`config.mk`:
```
export PLATFORM = ihp-sg13g2
export DESIGN_NAME = mc_main_ctrlr
export DESIGN_NICKNAME = d
export VERILOG_FILES = /design/src/rtl/mc_main_ctrlr.sv
export SDC_FILE = /design/constraint.sdc
export NUM_CORES = 1
export LEC_CHECK = 0
export BUFFER_PORTS_ARGS = -buffer_cell sg13g2_buf_1
export CAP_MARGIN = 20
export CELL_PAD_IN_SITES_DETAIL_PLACEMENT = 1
export CELL_PAD_IN_SITES_GLOBAL_PLACEMENT = 1
export CORE_MARGIN = 20
export CORE_UTILIZATION = 24
export CTS_CLUSTER_DIAMETER = 100
export CTS_CLUSTER_SIZE = 4
export DETAILED_ROUTE_END_ITERATION = 6
export GPL_TIMING_DRIVEN = 0
export HOLD_SLACK_MARGIN = 0.12
export PLACE_DENSITY_LB_ADDON = 0.08
export SYNTH_ARGS = -nofsm -noshare
export SYNTH_HDL_FRONTEND = slang
export SYNTH_SLANG_ARGS = --single-unit
```
`constraint.sdc`:
```
create_clock -name clk -period 2.3 [get_ports clk]
set_input_delay 0.345 -clock clk [delete_from_list [all_inputs] [get_ports clk]]
set_output_delay 0.345 -clock clk [all_outputs]
set_load 0.03 [all_outputs]
```
`src/rtl/mc_main_ctrlr.sv`:
```
// Multicycle main control FSM for the MIPS-variant datapath.
// Sequences fetch/decode/execute/memory/writeback and counts retirements.
module mc_main_ctrlr #(
  parameter int CNT_W = 16
) (
  input  logic             clk,
  input  logic             rst,
  input  logic [5:0]       opcode,
  input  logic [8:0]       func,
  input  logic             zero,
  input  logic             mem_ready,
  output logic             mem_read,
  output logic             mem_write,
  output logic             iord,
  output logic             ir_write,
  output logic             pc_write,
  output logic             pc_write_cond,
  output logic [1:0]       pc_src,
  output logic             alu_src_a,
  output logic [1:0]       alu_src_b,
  output logic [2:0]       aluop,
  output logic             reg_dst,
  output logic [1:0]       mem_to_reg,
  output logic             reg_write,
  output logic             spec_write,
  output logic             illegal_op,
  output logic [CNT_W-1:0] retired
);

  localparam logic [5:0] OP_RTYPE = 6'b000000;
  localparam logic [5:0] OP_ADDI  = 6'b001000;
  localparam logic [5:0] OP_ANDI  = 6'b001100;
  localparam logic [5:0] OP_ORI   = 6'b001101;
  localparam logic [5:0] OP_LW    = 6'b100011;
  localparam logic [5:0] OP_SW    = 6'b101011;
  localparam logic [5:0] OP_BEQ   = 6'b000100;
  localparam logic [5:0] OP_J     = 6'b000010;

  localparam logic [8:0] FN_MVTO = 9'h001;
  localparam logic [8:0] FN_MVFR = 9'h002;
  localparam logic [8:0] FN_NOP  = 9'h080;

  typedef enum logic [3:0] {
    S_INIT,
    S_FETCH,
    S_DECODE,
    S_MEM_ADR,
    S_MEM_RD,
    S_MEM_WB,
    S_MEM_WR,
    S_EXEC_R,
    S_R_WB,
    S_EXEC_I,
    S_I_WB,
    S_BRANCH,
    S_JUMP,
    S_MOVE
  } state_t;

  state_t     state;
  state_t     nstate;
  logic       lat_lw;
  logic       lat_mvto;
  logic [2:0] lat_iop;
  logic       retire;
  logic       set_ill;
  logic [2:0] dec_iop;

  // zero only steers the PC through pc_write_cond in the datapath
  logic unused_zero;
  assign unused_zero = zero;

  // immediate-op ALU code derived from the live opcode
  always_comb begin
    dec_iop = 3'd0;
    case (opcode)
      OP_ANDI: dec_iop = 3'd4;
      OP_ORI:  dec_iop = 3'd5;
      default: dec_iop = 3'd0;
    endcase
  end

  // state register
  always_ff @(posedge clk or posedge rst) begin
    if (rst) state <= S_INIT;
    else     state <= nstate;
  end

  // capture instruction variants in DECODE so later IR changes are ignored
  always_ff @(posedge clk or posedge rst) begin
    if (rst) begin
      lat_lw   <= 1'b0;
      lat_mvto <= 1'b0;
      lat_iop  <= 3'd0;
    end else if (state == S_DECODE) begin
      lat_lw   <= (opcode == OP_LW);
      lat_mvto <= (func == FN_MVTO);
      lat_iop  <= dec_iop;
    end
  end

  // retirement counter and sticky illegal-opcode flag
  always_ff @(posedge clk or posedge rst) begin
    if (rst) begin
      retired    <= '0;
      illegal_op <= 1'b0;
    end else begin
      if (retire)  retired    <= retired + 1'b1;
      if (set_ill) illegal_op <= 1'b1;
    end
  end

  // next state and control outputs
  always_comb begin
    nstate        = state;
    retire        = 1'b0;
    set_ill       = 1'b0;
    mem_read      = 1'b0;
    mem_write     = 1'b0;
    iord          = 1'b0;
    ir_write      = 1'b0;
    pc_write      = 1'b0;
    pc_write_cond = 1'b0;
    pc_src        = 2'd0;
    alu_src_a     = 1'b0;
    alu_src_b     = 2'd0;
    aluop         = 3'd3;
    reg_dst       = 1'b0;
    mem_to_reg    = 2'd0;
    reg_write     = 1'b0;
    spec_write    = 1'b0;
    unique case (state)
      S_INIT: begin
        aluop  = 3'd0;
        nstate = S_FETCH;
      end
      S_FETCH: begin
        mem_read  = 1'b1;
        alu_src_b = 2'd1;
        aluop     = 3'd0;
        ir_write  = mem_ready;
        pc_write  = mem_ready;
        if (mem_ready) nstate = S_DECODE;
      end
      S_DECODE: begin
        alu_src_b = 2'd3;
        aluop     = 3'd0;
        case (opcode)
          OP_LW, OP_SW: nstate = S_MEM_ADR;
          OP_RTYPE: begin
            if (func == FN_MVTO || func == FN_MVFR) begin
              nstate = S_MOVE;
            end else if (func == FN_NOP) begin
              nstate = S_FETCH;
              retire = 1'b1;
            end else begin
              nstate = S_EXEC_R;
            end
          end
          OP_ADDI, OP_ANDI, OP_ORI: nstate = S_EXEC_I;
          OP_BEQ: nstate = S_BRANCH;
          OP_J:   nstate = S_JUMP;
          default: begin
            nstate  = S_FETCH;
            set_ill = 1'b1;
          end
        endcase
      end
      S_MEM_ADR: begin
        alu_src_a = 1'b1;
        alu_src_b = 2'd2;
        aluop     = 3'd0;
        nstate    = lat_lw ? S_MEM_RD : S_MEM_WR;
      end
      S_MEM_RD: begin
        mem_read = 1'b1;
        iord     = 1'b1;
        if (mem_ready) nstate = S_MEM_WB;
      end
      S_MEM_WB: begin
        reg_write  = 1'b1;
        mem_to_reg = 2'd1;
        retire     = 1'b1;
        nstate     = S_FETCH;
      end
      S_MEM_WR: begin
        mem_write = 1'b1;
        iord      = 1'b1;
        if (mem_ready) begin
          retire = 1'b1;
          nstate = S_FETCH;
        end
      end
      S_EXEC_R: begin
        alu_src_a = 1'b1;
        aluop     = 3'd2;
        nstate    = S_R_WB;
      end
      S_R_WB: begin
        reg_write = 1'b1;
        reg_dst   = 1'b1;
        aluop     = 3'd2;
        retire    = 1'b1;
        nstate    = S_FETCH;
      end
      S_EXEC_I: begin
        alu_src_a = 1'b1;
        alu_src_b = 2'd2;
        aluop     = lat_iop;
        nstate    = S_I_WB;
      end
      S_I_WB: begin
        reg_write = 1'b1;
        retire    = 1'b1;
        nstate    = S_FETCH;
      end
      S_BRANCH: begin
        alu_src_a     = 1'b1;
        aluop         = 3'd1;
        pc_write_cond = 1'b1;
        pc_src        = 2'd1;
        retire        = 1'b1;
        nstate        = S_FETCH;
      end
      S_JUMP: begin
        pc_write = 1'b1;
        pc_src   = 2'd2;
        retire   = 1'b1;
        nstate   = S_FETCH;
      end
      S_MOVE: begin
        if (lat_mvto) begin
          spec_write = 1'b1;
          alu_src_a  = 1'b1;
        end else begin
          reg_write  = 1'b1;
          reg_dst    = 1'b1;
          mem_to_reg = 2'd2;
        end
        retire = 1'b1;
        nstate = S_FETCH;
      end
      default: nstate = S_INIT;
    endcase
  end

endmodule

```
==> qor.yml, run 1 <==
synthesis:
  synth_comb_area_leader: "simple AND/OR/NAND/NOR gates"
  yosys-top-cells-area: "dfrbpq_1 (43%), xnor2_1 (7.6%), o21ai_1 (4.1%)"
  synth.cell_area_um2: 2870
  synth_compound_area_share_pct: 12.1
  yosysWarnings: 1
  yosys.area_share.simple_pct: 31.1
  seq_area_frac_synth_pct: 42.7
  synthMuxAreaShare_pct: 0
  synth_xor_area_share_pct: 8.60
  syn_inst: 192
  synth_cell_types: 30
  synth_area_per_cell_um2: 14.9
  ys_seq_elements: 25
  synth_top_area_share_pct: 42.7
  syn_nets: 211
  ys_dominant_reg_cell: "dfrbpq_1"
  yosys.area.top_type: "dfrbpq_1"
global_route:
  antenna_found_initial: 0
  grt_pass1_vias: 1654
  grt_pass1_wl_um: 11100
  grt_max_degree: 9
  track_usage_pct: 4.52
  gr-total-overflow: 0
detailed_routing:
  drt_iter0_markers: 44
  via_count: 1490
  drcViolationCount: 0
  routed_wl_um: 7250
  wl_per_cell_um: 27.6
  antenna_left: 0
  dr.pass1.iters: 4
  vias_per_cell: 5.67
timing:
  rsz0062_at_grt: "no"
  clock-skew-final_ns: 0.00494
  setup_slack_ns: 0.485
  worst_pin_slew_ns: 0.274
  min_period_over_period_pct: 78.9
  relSlewSlack_pct: 89.1
  period_needed_ns: 1.81
  report.final.slew_viol_count: 0
  drv_fanout: 0
  hold_viol_final: 0
  hold_slack_ns: 0.282
  setup_tns_ns: 0
  fmax_mhz: 551
  setup_viol: 0
critical_path:
  worst_ep_required_time_ns: 2.38
  slowest_delay_ns: 0.23
  cp.buffers_inverters: 4
  path_class: "reg2reg"
  path_delay_family: "simple AND/OR/NAND/NOR gates"
  crit_chain: "buf_4 -> buf_1 -> or2_1 -> nor2_2 -> nand4_1 -> a21oi_2 -> buf_8 -> buf_1 -> nand3_1 -> xnor2_1"
  path_common_cell: "buf_1"
  r2r_setup_slack_ns: 0.49
  worstSetupStartpointType: "register"
  arrival_ns: 1.89
  path_max_fanout: 8
  cp_slowest_cell: "a21oi_2"
  cp-end-kind: "register"
power:
  power.share.combinational_pct: 43.4
  leakagePower_nw: 491
  sw_frac_of_total_pct: 38.0
  p_per_area_nw_per_um2: 508
  power.share.sequential_pct: 45.9
  totalPowerFinal_w: 0.00174
  vdd_drop_max_v: 0.00235
  p_switching_w: 0.000659
  p_clk_share_pct: 10.7
  p_int_w: 0.00108
clock_network:
  numCtsBuffers: 5
  clkLatencyLatePin_ns: 0.19
  hold_buffers: 0
  cts-root-buf: "buf_4"
  cts_tree: "built"
  h-tree-depth: 2
  cts_buffer_depth: 2
  ctsResizeCount: 0
  cts_setup_buffers: 0
  clk_pin_slew_ns: 0.05
  clock-sinks: 25
run_status:
  status: "finished clean"
floorplanning:
  die_x_um: 149
  ios: 55
  rows: 28
  start_util_pct: 24.9
  dieArea_um2: 22300
  die_y_um: 149
  tap_cells: 0
  core_area_um2: 11500
place:
  gp_congestion: 0.504
  dp_worst_setup_slack_ns: 0.260
  dp_hpwl_um: 6010
  portBuffers: 53
finish:
  utilization_pct: 29.6
  multi_input_area_um2: 1490
  drive_gt1_share_pct: 4.56
  fillCellCount: 887
  antenna-diode-count: 0
  syn2layout_area_growth_pct: 19.0
  regArea_um2: 1220
  nNetsFinal: 281
run:
  max_cap_viol_count: 0
worst_hold_path:
  hp-class: "reg2reg"
-- power groups by stage --
stage	registers (W)	clock network (W)	logic (W)
floorplan	0.000841	0	0.000486
global placement	0.000808	0	0.000754
detailed placement	0.000807	0	0.000769
CTS	0.000799	0.000197	0.000771
global route	0.000809	0.000212	0.000833
finish	0.000798	0.000185	0.000753
-- worst paths after layout --
kind / cells past startpoint / endpoint / from
worst max-delay path: 10 / retired[13] / state[2]
min in group asynchronous: 2 / retired[9] / rst
worst min-delay path: 1 / retired[15] / retired[15]
max in group asynchronous: 4 / retired[11] / rst
worst min register to register: 1 / retired[15] / retired[15]
worst max register to register: 10 / retired[13] / state[2]
-- Yosys cell counts (2+ instances only) --
| cell type | n |
|---|---|
| dfrbpq_1 | 25 |
| nor2_1 | 16 |
| xnor2_1 | 15 |
| o21ai_1 | 13 |
| inv_1 | 11 |
| nand2_1 | 11 |
| nand2b_1 | 10 |
| nor2b_1 | 10 |
| a21oi_1 | 9 |
| nand3_1 | 9 |
| nand4_1 | 8 |
| nor3_1 | 7 |
| a21o_1 | 6 |
| and2_1 | 6 |
| buf_1 | 6 |
| nor4_1 | 5 |
| a22oi_1 | 4 |
| or2_1 | 4 |
| and3_1 | 3 |
| and4_1 | 2 |
| buf_4 | 2 |
| xor2_1 | 2 |
-- worst register-to-register path, stage delays in order, from the launching register on --
cell      delay [ns]
dfrbpq_1        0.18
buf_4           0.07
buf_1           0.14
or2_1           0.18
nor2_2          0.13
nand4_1         0.21
a21oi_2         0.23
buf_8           0.13
buf_1           0.18
nand3_1         0.14
xnor2_1         0.11
-- final cells by class --
type / count / area share [%]
plain buffers: 9 / 2.82
clock buffers: 5 / 2.13
clock inverters: 3 / 0.478
inverters: 11 / 1.75
multi-input cells: 147 / 43.6
flip-flops and latches: 25 / 35.9
repair buffers: 63 / 13.4
-- cell families (layout without fill, tap and decap cells) --
group	Yosys count	after routing
AO/OA/AOI/OAI	34	34
XOR/XNOR	17	17
buffers and inverters	20	91
flip-flops	25	25
AND/OR/NAND/NOR	96	96
-- registers in the layout (all words and copies together), names as in the netlist --
name / flops
retired: 16
state: 4
lat_iop: 2
illegal_op: 1
lat_lw: 1
lat_mvto: 1
-- through the flow --
step,std cells,area [um2]
final,263,3410
after global routing,263,3410
after CTS,263,3410
after detailed placement,255,3330
after global placement,245,3250
after floorplan,192,2870
-- routing by layer --
metal | wire [um] | up-vias | global-route usage, %
Metal5 | 0 | - | 0
Metal4 | 27 | 0 | 0
Metal1 | - | 828 | -
Metal2 | 4180 | 656 | 12.0
Metal3 | 3040 | 6 | 6.70
-- cell usage in the layout, fill, tap and decap left out, drive strengths merged --
master / netlist / layout
a221oi: 1 / 1
nand2: 11 / 11
xnor2: 15 / 15
and3: 3 / 3
nand2b: 10 / 10
or2: 4 / 4
nor2: 17 / 17
nor4: 5 / 5
buf: 9 / 77
xor2: 2 / 2
nand3b: 1 / 1
a22oi: 4 / 4
a21oi: 10 / 10
dfrbpq: 25 / 25
a21o: 6 / 6
and2: 6 / 6
o21ai: 13 / 13
nand3: 9 / 9
and4: 3 / 3
inv: 11 / 14
or4: 1 / 1
nand4: 8 / 8
nor2b: 10 / 10
nor3: 8 / 8
No activity file was read; power rests on OpenSTA's default activity.
==> run 2: changes to the inputs <==
--- a/config.mk
+++ b/config.mk
@@ -5,6 +5,7 @@
 export SDC_FILE = /design/constraint.sdc
 export NUM_CORES = 1
 export LEC_CHECK = 0
+export ABC_AREA = 1
 export BUFFER_PORTS_ARGS = -buffer_cell sg13g2_buf_1
 export CAP_MARGIN = 20
 export CELL_PAD_IN_SITES_DETAIL_PLACEMENT = 1
==> constraint.sdc (replaced) <==
create_clock -name clk -period 1.5 [get_ports clk]
set_input_delay 0.225 -clock clk [delete_from_list [all_inputs] [get_ports clk]]
set_output_delay 0.225 -clock clk [all_outputs]
set_load 0.03 [all_outputs]
==> run 2 against run 1 <==
  * Non-clock buffer count decreased by 10
  * Hold slack improved by 0.0022 ns
  * Register-to-register slack got worse by 0.32 ns
  * Synthesized area increased by 0.95%
  * First-iteration DRC count increased by 4.5%
  * Combinational power increased by 47%
  * Clock power increased by 54%
  * Clock skew decreased by 0.0018 ns
  * Critical path depth decreased by 5
  * Utilization decreased by 0.11 points
  * Critical path type is now reg2out
  * Largest cell class unchanged
  * Highest routed layer unchanged
==> qor.yml, run 2 <==
run_status:
  status: "finished clean"
floorplanning:
  start_util_pct: 25.0  # +0.13 points
  die_x_um: 150  # +0.35%
  rows: 28  # unchanged
  core_area_um2: 11600  # +0.44%
  tap_cells: 0  # unchanged
  die_y_um: 150  # +0.35%
  ios: 55  # unchanged
  dieArea_um2: 22500  # +0.70%
place:
  gp_congestion: 0.533  # +5.7%
  portBuffers: 53  # unchanged
  place_area_um2: 3320  # about the same
  dp_hpwl_um: 5840  # -2.8%
timing:
  clock-skew-final_ns: 0.00318  # -0.00177 ns
  rsz0062_at_grt: "no"
  worst_pin_slew_ns: 0.258  # -0.0154 ns
  hold_viol_final: 0  # unchanged
  report.final.slew_viol_count: 0  # unchanged
  min_period_over_period_pct: 90.1
  fmax_mhz: 740
  period_needed_ns: 1.35
  setup_tns_ns: 0  # unchanged
  relSlewSlack_pct: 89.7  # +0.61 points
  drv_fanout: 0  # unchanged
  setup_viol: 0  # unchanged
detailed_routing:
  dr.pass1.iters: 3  # -1
  antenna_left: 0  # unchanged
  routed_wl_um: 6900  # -4.9%
  wl_per_cell_um: 24.6  # -11%
  vias_per_cell: 5.36  # -5.3%
  drt_iter0_markers: 46  # +4.5%
  dr_wl_metal3_um: 3060  # +0.66%
  drcViolationCount: 0  # unchanged
  via_count: 1507  # +1.1%
  route.metal4.wl_um: 6  # -78%
  wl_metal2_um: 3830  # -8.4%
critical_path:
  worstSetupEndpoint: "pc_write"
  r2r_setup_slack_ns: 0.17  # -0.32 ns
  cp-end-kind: "primary output"
  r2r-start: "state[2]"
  path_max_fanout: 7  # -1
  worstSetupStartpointType: "register"
  r2r-end: "retired[12]"
  cp-startpoint: "state[0]"
  r2r_cells: 11  # +1
  arrival_ns: 1.13  # -0.76 ns
  worst_ep_required_time_ns: 1.27  # -1.11 ns
  path_class: "reg2out"
synthesis:
  syn_nets: 233  # +10%
  synth_cell_types: 28  # -6.7%
  synth_top_area_share_pct: 42.3  # -0.40 points
  yosysMostFrequentCell: "nand2_1"
  synth_area_per_cell_um2: 13.5  # -9.4%
  yosys.area.top_type: "dfrbpq_1"
  ys_dominant_reg_cell: "dfrbpq_1"
  syn_inst: 214  # +11%
  yosys-top-cells-area: "dfrbpq_1 (42%), nand2_1 (7.8%), nor2_1 (6.5%)"
  synth_common_cells: "nand2_1 (31), inv_1 (30), nor2_1 (26)"
  synth.cell_area_um2: 2900  # +0.95%
  yosysWarnings: 1  # unchanged
  seq_area_frac_synth_pct: 42.3  # -0.40 points
  ys_seq_elements: 25  # unchanged
global_route:
  track_usage_pct: 4.23  # -0.29 points
  grt_pass1_vias: 1643  # -0.67%
  grt_pass1_wl_um: 10600  # -4.9%
  antenna_found_initial: 0  # unchanged
  grt_max_degree: 9  # unchanged
  gr-total-overflow: 0  # unchanged
finish:
  fillCellCount: 906  # +2.1%
  syn2layout_area_growth_pct: 18.0
  reg.largest.list: "retired x16, state x4, lat_iop x2"
  final_cell_mix: "buf_1 (60), inv_1 (33), nand2_1 (31)"
  antenna-diode-count: 0  # unchanged
  fin_area_um2: 3420  # about the same
  regArea_um2: 1230  # +0.15%
  multi_input_area_um2: 1440  # -2.9%
  drive_gt1_share_pct: 11.4  # +6.8 points
  nNetsFinal: 299  # +6.4%
  largest_reg_flops: 16  # unchanged
  regMostFlops: "retired"
  final_common_cell: "buf_1"
  utilization_pct: 29.5  # -0.11 points
run:
  max_cap_viol_count: 0  # unchanged
power:
  vdd_drop_max_v: 0.0128  # +450%
  p_per_area_nw_per_um2: 776  # +53%
  leakagePower_nw: 491  # -0.16%
clock_network:
  numCtsBuffers: 5  # unchanged
  clkLatencyLatePin_ns: 0.19  # about the same
  cts_tree: "built"
  cts-root-buf: "buf_4"
  h-tree-depth: 2  # unchanged
  hold_buffers: 0  # unchanged
  clk_pin_slew_ns: 0.05  # about the same
  cts_buffer_depth: 2  # unchanged
  clock-sinks: 25  # unchanged
worst_hold_path:
  hp-class: "in2reg"
[run 2: final cells by class]
type | count | share of cell area (%)
clock buffers | 5 | 2.12
repair buffers | 59 | 12.6
multi-input cells | 153 | 42.3
plain buffers | 3 | 1.12
flip-flops and latches | 25 | 35.9
inverters | 33 | 5.52
clock inverters | 3 | 0.478
[run 2: worst min-delay path by stage]
stage,from,endpoint,slack [ns],cells after the start
floorplan,lat_iop[2],lat_iop[2],0.28,2
global placement,retired[12],retired[12],0.29,1
detailed placement,retired[12],retired[12],0.28,1
CTS,opcode[0],lat_iop[0],0.28,3
global route,opcode[0],lat_iop[0],0.29,3
finish,opcode[0],lat_iop[0],0.28,3
[run 2: timing repair]
item                                    CTS  global route
hold endpoints to repair                  0             0
setup buffers                             0             0
endpoints found under the setup margin    0             5
resized for setup                         0             2
[run 2: logic make-up after synthesis]
| family | share of synthesized area (%) |
|---|---|
| compound gates | 9.40 |
| flops | 42.3 |
| buf+inv | 7.83 |
| xor+xnor | 6.02 |
| simple gates | 34.5 |
[run 2: routing by layer]
metal / vias up / track usage [%] / share of wire (%)
Metal1: 843 / - / -
Metal2: 660 / 10.6 / 56
Metal3: 4 / 6.75 / 44
Metal4: 0 / 0 / 0.087
Metal5: - / 0 / 0
[run 2: power by group]
group | switching, W | internal (W) | total [W]
clock | 0.000155 | 0.000130 | 0.000285
combinational | 0.000761 | 0.000350 | 0.00111
sequential | 0.000117 | 0.00114 | 0.00125
[run 2: metrics by stage]
stage / hold WS, ns / power [W] / cells / worst slack [ns]
after floorplan: 0.279 / 0.00204 / 214 / 0.270
after global placement: 0.291 / 0.00238 / 267 / 0.232
after detailed placement: 0.285 / 0.00240 / 273 / 0.0665
after CTS: 0.284 / 0.00269 / 281 / 0.0554
after global routing: 0.292 / 0.00283 / 281 / 0.0418
final: 0.284 / 0.00265 / 281 / 0.148
[run 2: critical path: stages, from the launching register on]
cell and delay (ns):
dfrbpq_1 0.28, nand2_2 0.14, inv_1 0.08, nand2_1 0.14, o21ai_1 0.12, buf_1 0.17
==> run 3: changes to the inputs <==
--- a/config.mk
+++ b/config.mk
@@ -18,6 +18,7 @@
 export GPL_TIMING_DRIVEN = 0
 export HOLD_SLACK_MARGIN = 0.12
 export PLACE_DENSITY_LB_ADDON = 0.08
+export RECOVER_POWER = 100
 export SYNTH_ARGS = -nofsm -noshare
 export SYNTH_HDL_FRONTEND = slang
 export SYNTH_SLANG_ARGS = --single-unit
==> run 3 against run 2 <==
  * Critical path depth grew 4
  * Clock skew is essentially flat
  * Maximum frequency grew 0.60%
  * Sequential power is essentially flat
  * Register-to-register slack is essentially flat
  * Critical path type is now reg2reg
  * Power shrank 0.70%
  * Non-clock buffer count is the same
  * Highest routed layer unchanged
  * Die area is the same
  * Utilization shrank 0.17 points
  * Clock power is essentially flat
  * Global-route usage is the same
  * Clock-buffer cell count is the same
==> qor.yml, run 3 (same netlist as run 2, synthesis figures left out) <==
clock_network:
  ctsResizeCount: 0  # unchanged
  h-tree-depth: 2  # unchanged
  clk_pin_slew_ns: 0.05  # about the same
  clock-sinks: 25  # unchanged
  hold_buffers: 0  # unchanged
  cts_buffer_depth: 2  # unchanged
  numCtsBuffers: 5  # unchanged
  cts-root-buf: "buf_4"
  cts_tree: "built"
  clkLatencyLatePin_ns: 0.19  # about the same
  cts_setup_buffers: 0  # unchanged
global_route:
  grtUsagemetal4_pct: 0  # unchanged
  gr-usage-metal2_pct: 10.6  # unchanged
  grt_pass1_vias: 1643  # unchanged
  grt_pass1_wl_um: 10600  # unchanged
  grt_use_metal3_pct: 6.75  # unchanged
  grt_busiest_layer: "Metal2"
  gr-total-overflow: 0  # unchanged
  grt_max_degree: 9  # unchanged
  track_usage_pct: 4.23  # unchanged
  antenna_found_initial: 0  # unchanged
place:
  portBuffers: 53  # unchanged
  gp_congestion: 0.533  # unchanged
  dp_hpwl_um: 5840  # unchanged
  place_area_um2: 3320  # unchanged
  dp_worst_setup_slack_ns: 0.0665  # unchanged
finish:
  drive_gt1_share_pct: 9.61  # -1.8 points
  nNetsFinal: 299  # unchanged
  regMostFlops: "retired"
  final_cell_mix: "buf_1 (60), inv_1 (34), nand2_1 (32)"
  antenna-diode-count: 0  # unchanged
  fillCellCount: 906  # unchanged
  reg.largest.list: "retired x16, state x4, lat_iop x2"
  largest_reg_flops: 16  # unchanged
  final_common_cell: "buf_1"
  fin_area_um2: 3400  # -0.58%
  syn2layout_area_growth_pct: 17.3
floorplanning:
  dieArea_um2: 22500  # unchanged
  rows: 28  # unchanged
  ios: 55  # unchanged
  die_y_um: 150  # unchanged
  die_x_um: 150  # unchanged
  core_area_um2: 11600  # unchanged
  tap_cells: 0  # unchanged
  start_util_pct: 25.0  # unchanged
critical_path:
  r2r-start: "state[2]"
  arrival_ns: 1.42  # +0.29 ns
  r2r-end: "retired[12]"
  worst_ep_required_time_ns: 1.58  # +0.31 ns
  cp-end-kind: "register"
  path_max_fanout: 8  # +1
  r2r_setup_slack_ns: 0.16  # about the same
  path_class: "reg2reg"
  worstSetupStartpointType: "register"
  r2r_cells: 9  # -2
timing:
  relSlewSlack_pct: 88.3  # -1.4 points
  setup_viol: 0  # unchanged
  report.final.slew_viol_count: 0  # unchanged
  fmax_mhz: 744  # +0.60%
  min_period_over_period_pct: 89.6  # -0.53 points
  setup_tns_ns: 0  # unchanged
  setup_slack_ns: 0.156  # +0.00801 ns
  worst_pin_slew_ns: 0.294  # +0.0358 ns
  period_needed_ns: 1.34  # -0.00801 ns
  drv_fanout: 0  # unchanged
  hold_viol_final: 0  # unchanged
  clock-skew-final_ns: 0.00302  # -0.000160 ns
  rsz0062_at_grt: "no"
detailed_routing:
  antenna_left: 0  # unchanged
  dr.pass1.iters: 3  # unchanged
  wl_per_cell_um: 24.6  # unchanged
  drt_iter0_markers: 43  # -6.5%
  vias_per_cell: 5.40  # +0.73%
  via_count: 1518  # +0.73%
  routed_wl_um: 6900  # unchanged
  drcViolationCount: 0  # unchanged
worst_hold_path:
  holdPathEnd: "lat_iop[0]"
  hold_path_depth: 3  # unchanged
  hp-class: "in2reg"
  min-delay-start: "opcode[0]"
power:
  vdd_drop_max_v: 0.0128  # -0.57%
  leakagePower_nw: 492  # +0.25%
  p_per_area_nw_per_um2: 775  # -0.12%
  totalPowerFinal_w: 0.00263  # -0.70%
run_status:
  status: "finished clean"
run:
  max_cap_viol_count: 0  # unchanged
[run 3: cell count changes in the layout (fill, tap and decap cells not counted)]
cell / change
inv_1: +1
inv_2: -1
nand2_1: +1
nand2_2: -1
nor2_1: +2
nor2_2: -2
nor3_1: +1
nor3_2: -1
[run 3: power breakdown]
group / switching [W] / internal [W] / total [W]
sequential: 0.000117 / 0.00114 / 0.00125
combinational: 0.000748 / 0.000345 / 0.00109
clock: 0.000154 / 0.000130 / 0.000284
total: 0.00102 / 0.00161 / 0.00263
[run 3: worst max path at each step]
stage                     depth (start not counted)  slack (ns)           to  startpoint
after global routing                              6        0.01  retired[12]  retired[0]
final                                             9        0.16  retired[12]    state[2]
after global placement                           10        0.23   retired[4]    state[1]
after CTS                                        11        0.06   retired[4]    state[1]
after detailed placement                         10        0.07   retired[5]   opcode[0]
after floorplan                                   6        0.27     aluop[0]    state[2]
[run 3: per-stage QoR]
stage | cells | utilization [%] | hold slack, ns
final | 281 | 29.3 | 0.284
after global routing | 281 | 29.3 | 0.292
after CTS | 281 | 29.5 | 0.284
after detailed placement | 273 | 28.7 | 0.285
after global placement | 267 | 28.3 | 0.291
after floorplan | 214 | - | 0.279
[run 3: routing by layer]
metal   wire (um)  up-vias
Metal5          0        -
Metal4          6        0
Metal3       3070        4
Metal2       3820      671
Metal1          -      843
[run 3: final cells by class]
cell class	instances	area (um2)	share of cell area (%)
clock buffers	5	72.6	2.14
repair buffers	59	430	12.7
inverters	33	187	5.50
clock inverters	3	16.3	0.481
multi-input cells	153	1430	42.0
flip-flops and latches	25	1230	36.1
plain buffers	3	38.1	1.12
[run 3: worst max-delay path: stages, from the launching register on]
cell and delay, ns:
dfrbpq_1 0.23, nor2_2 0.16, nand2_1 0.16, nor2_2 0.10
nand2_2 0.08, nand2_2 0.07, buf_8 0.08, buf_2 0.11
nand3_1 0.12, xnor2_1 0.11
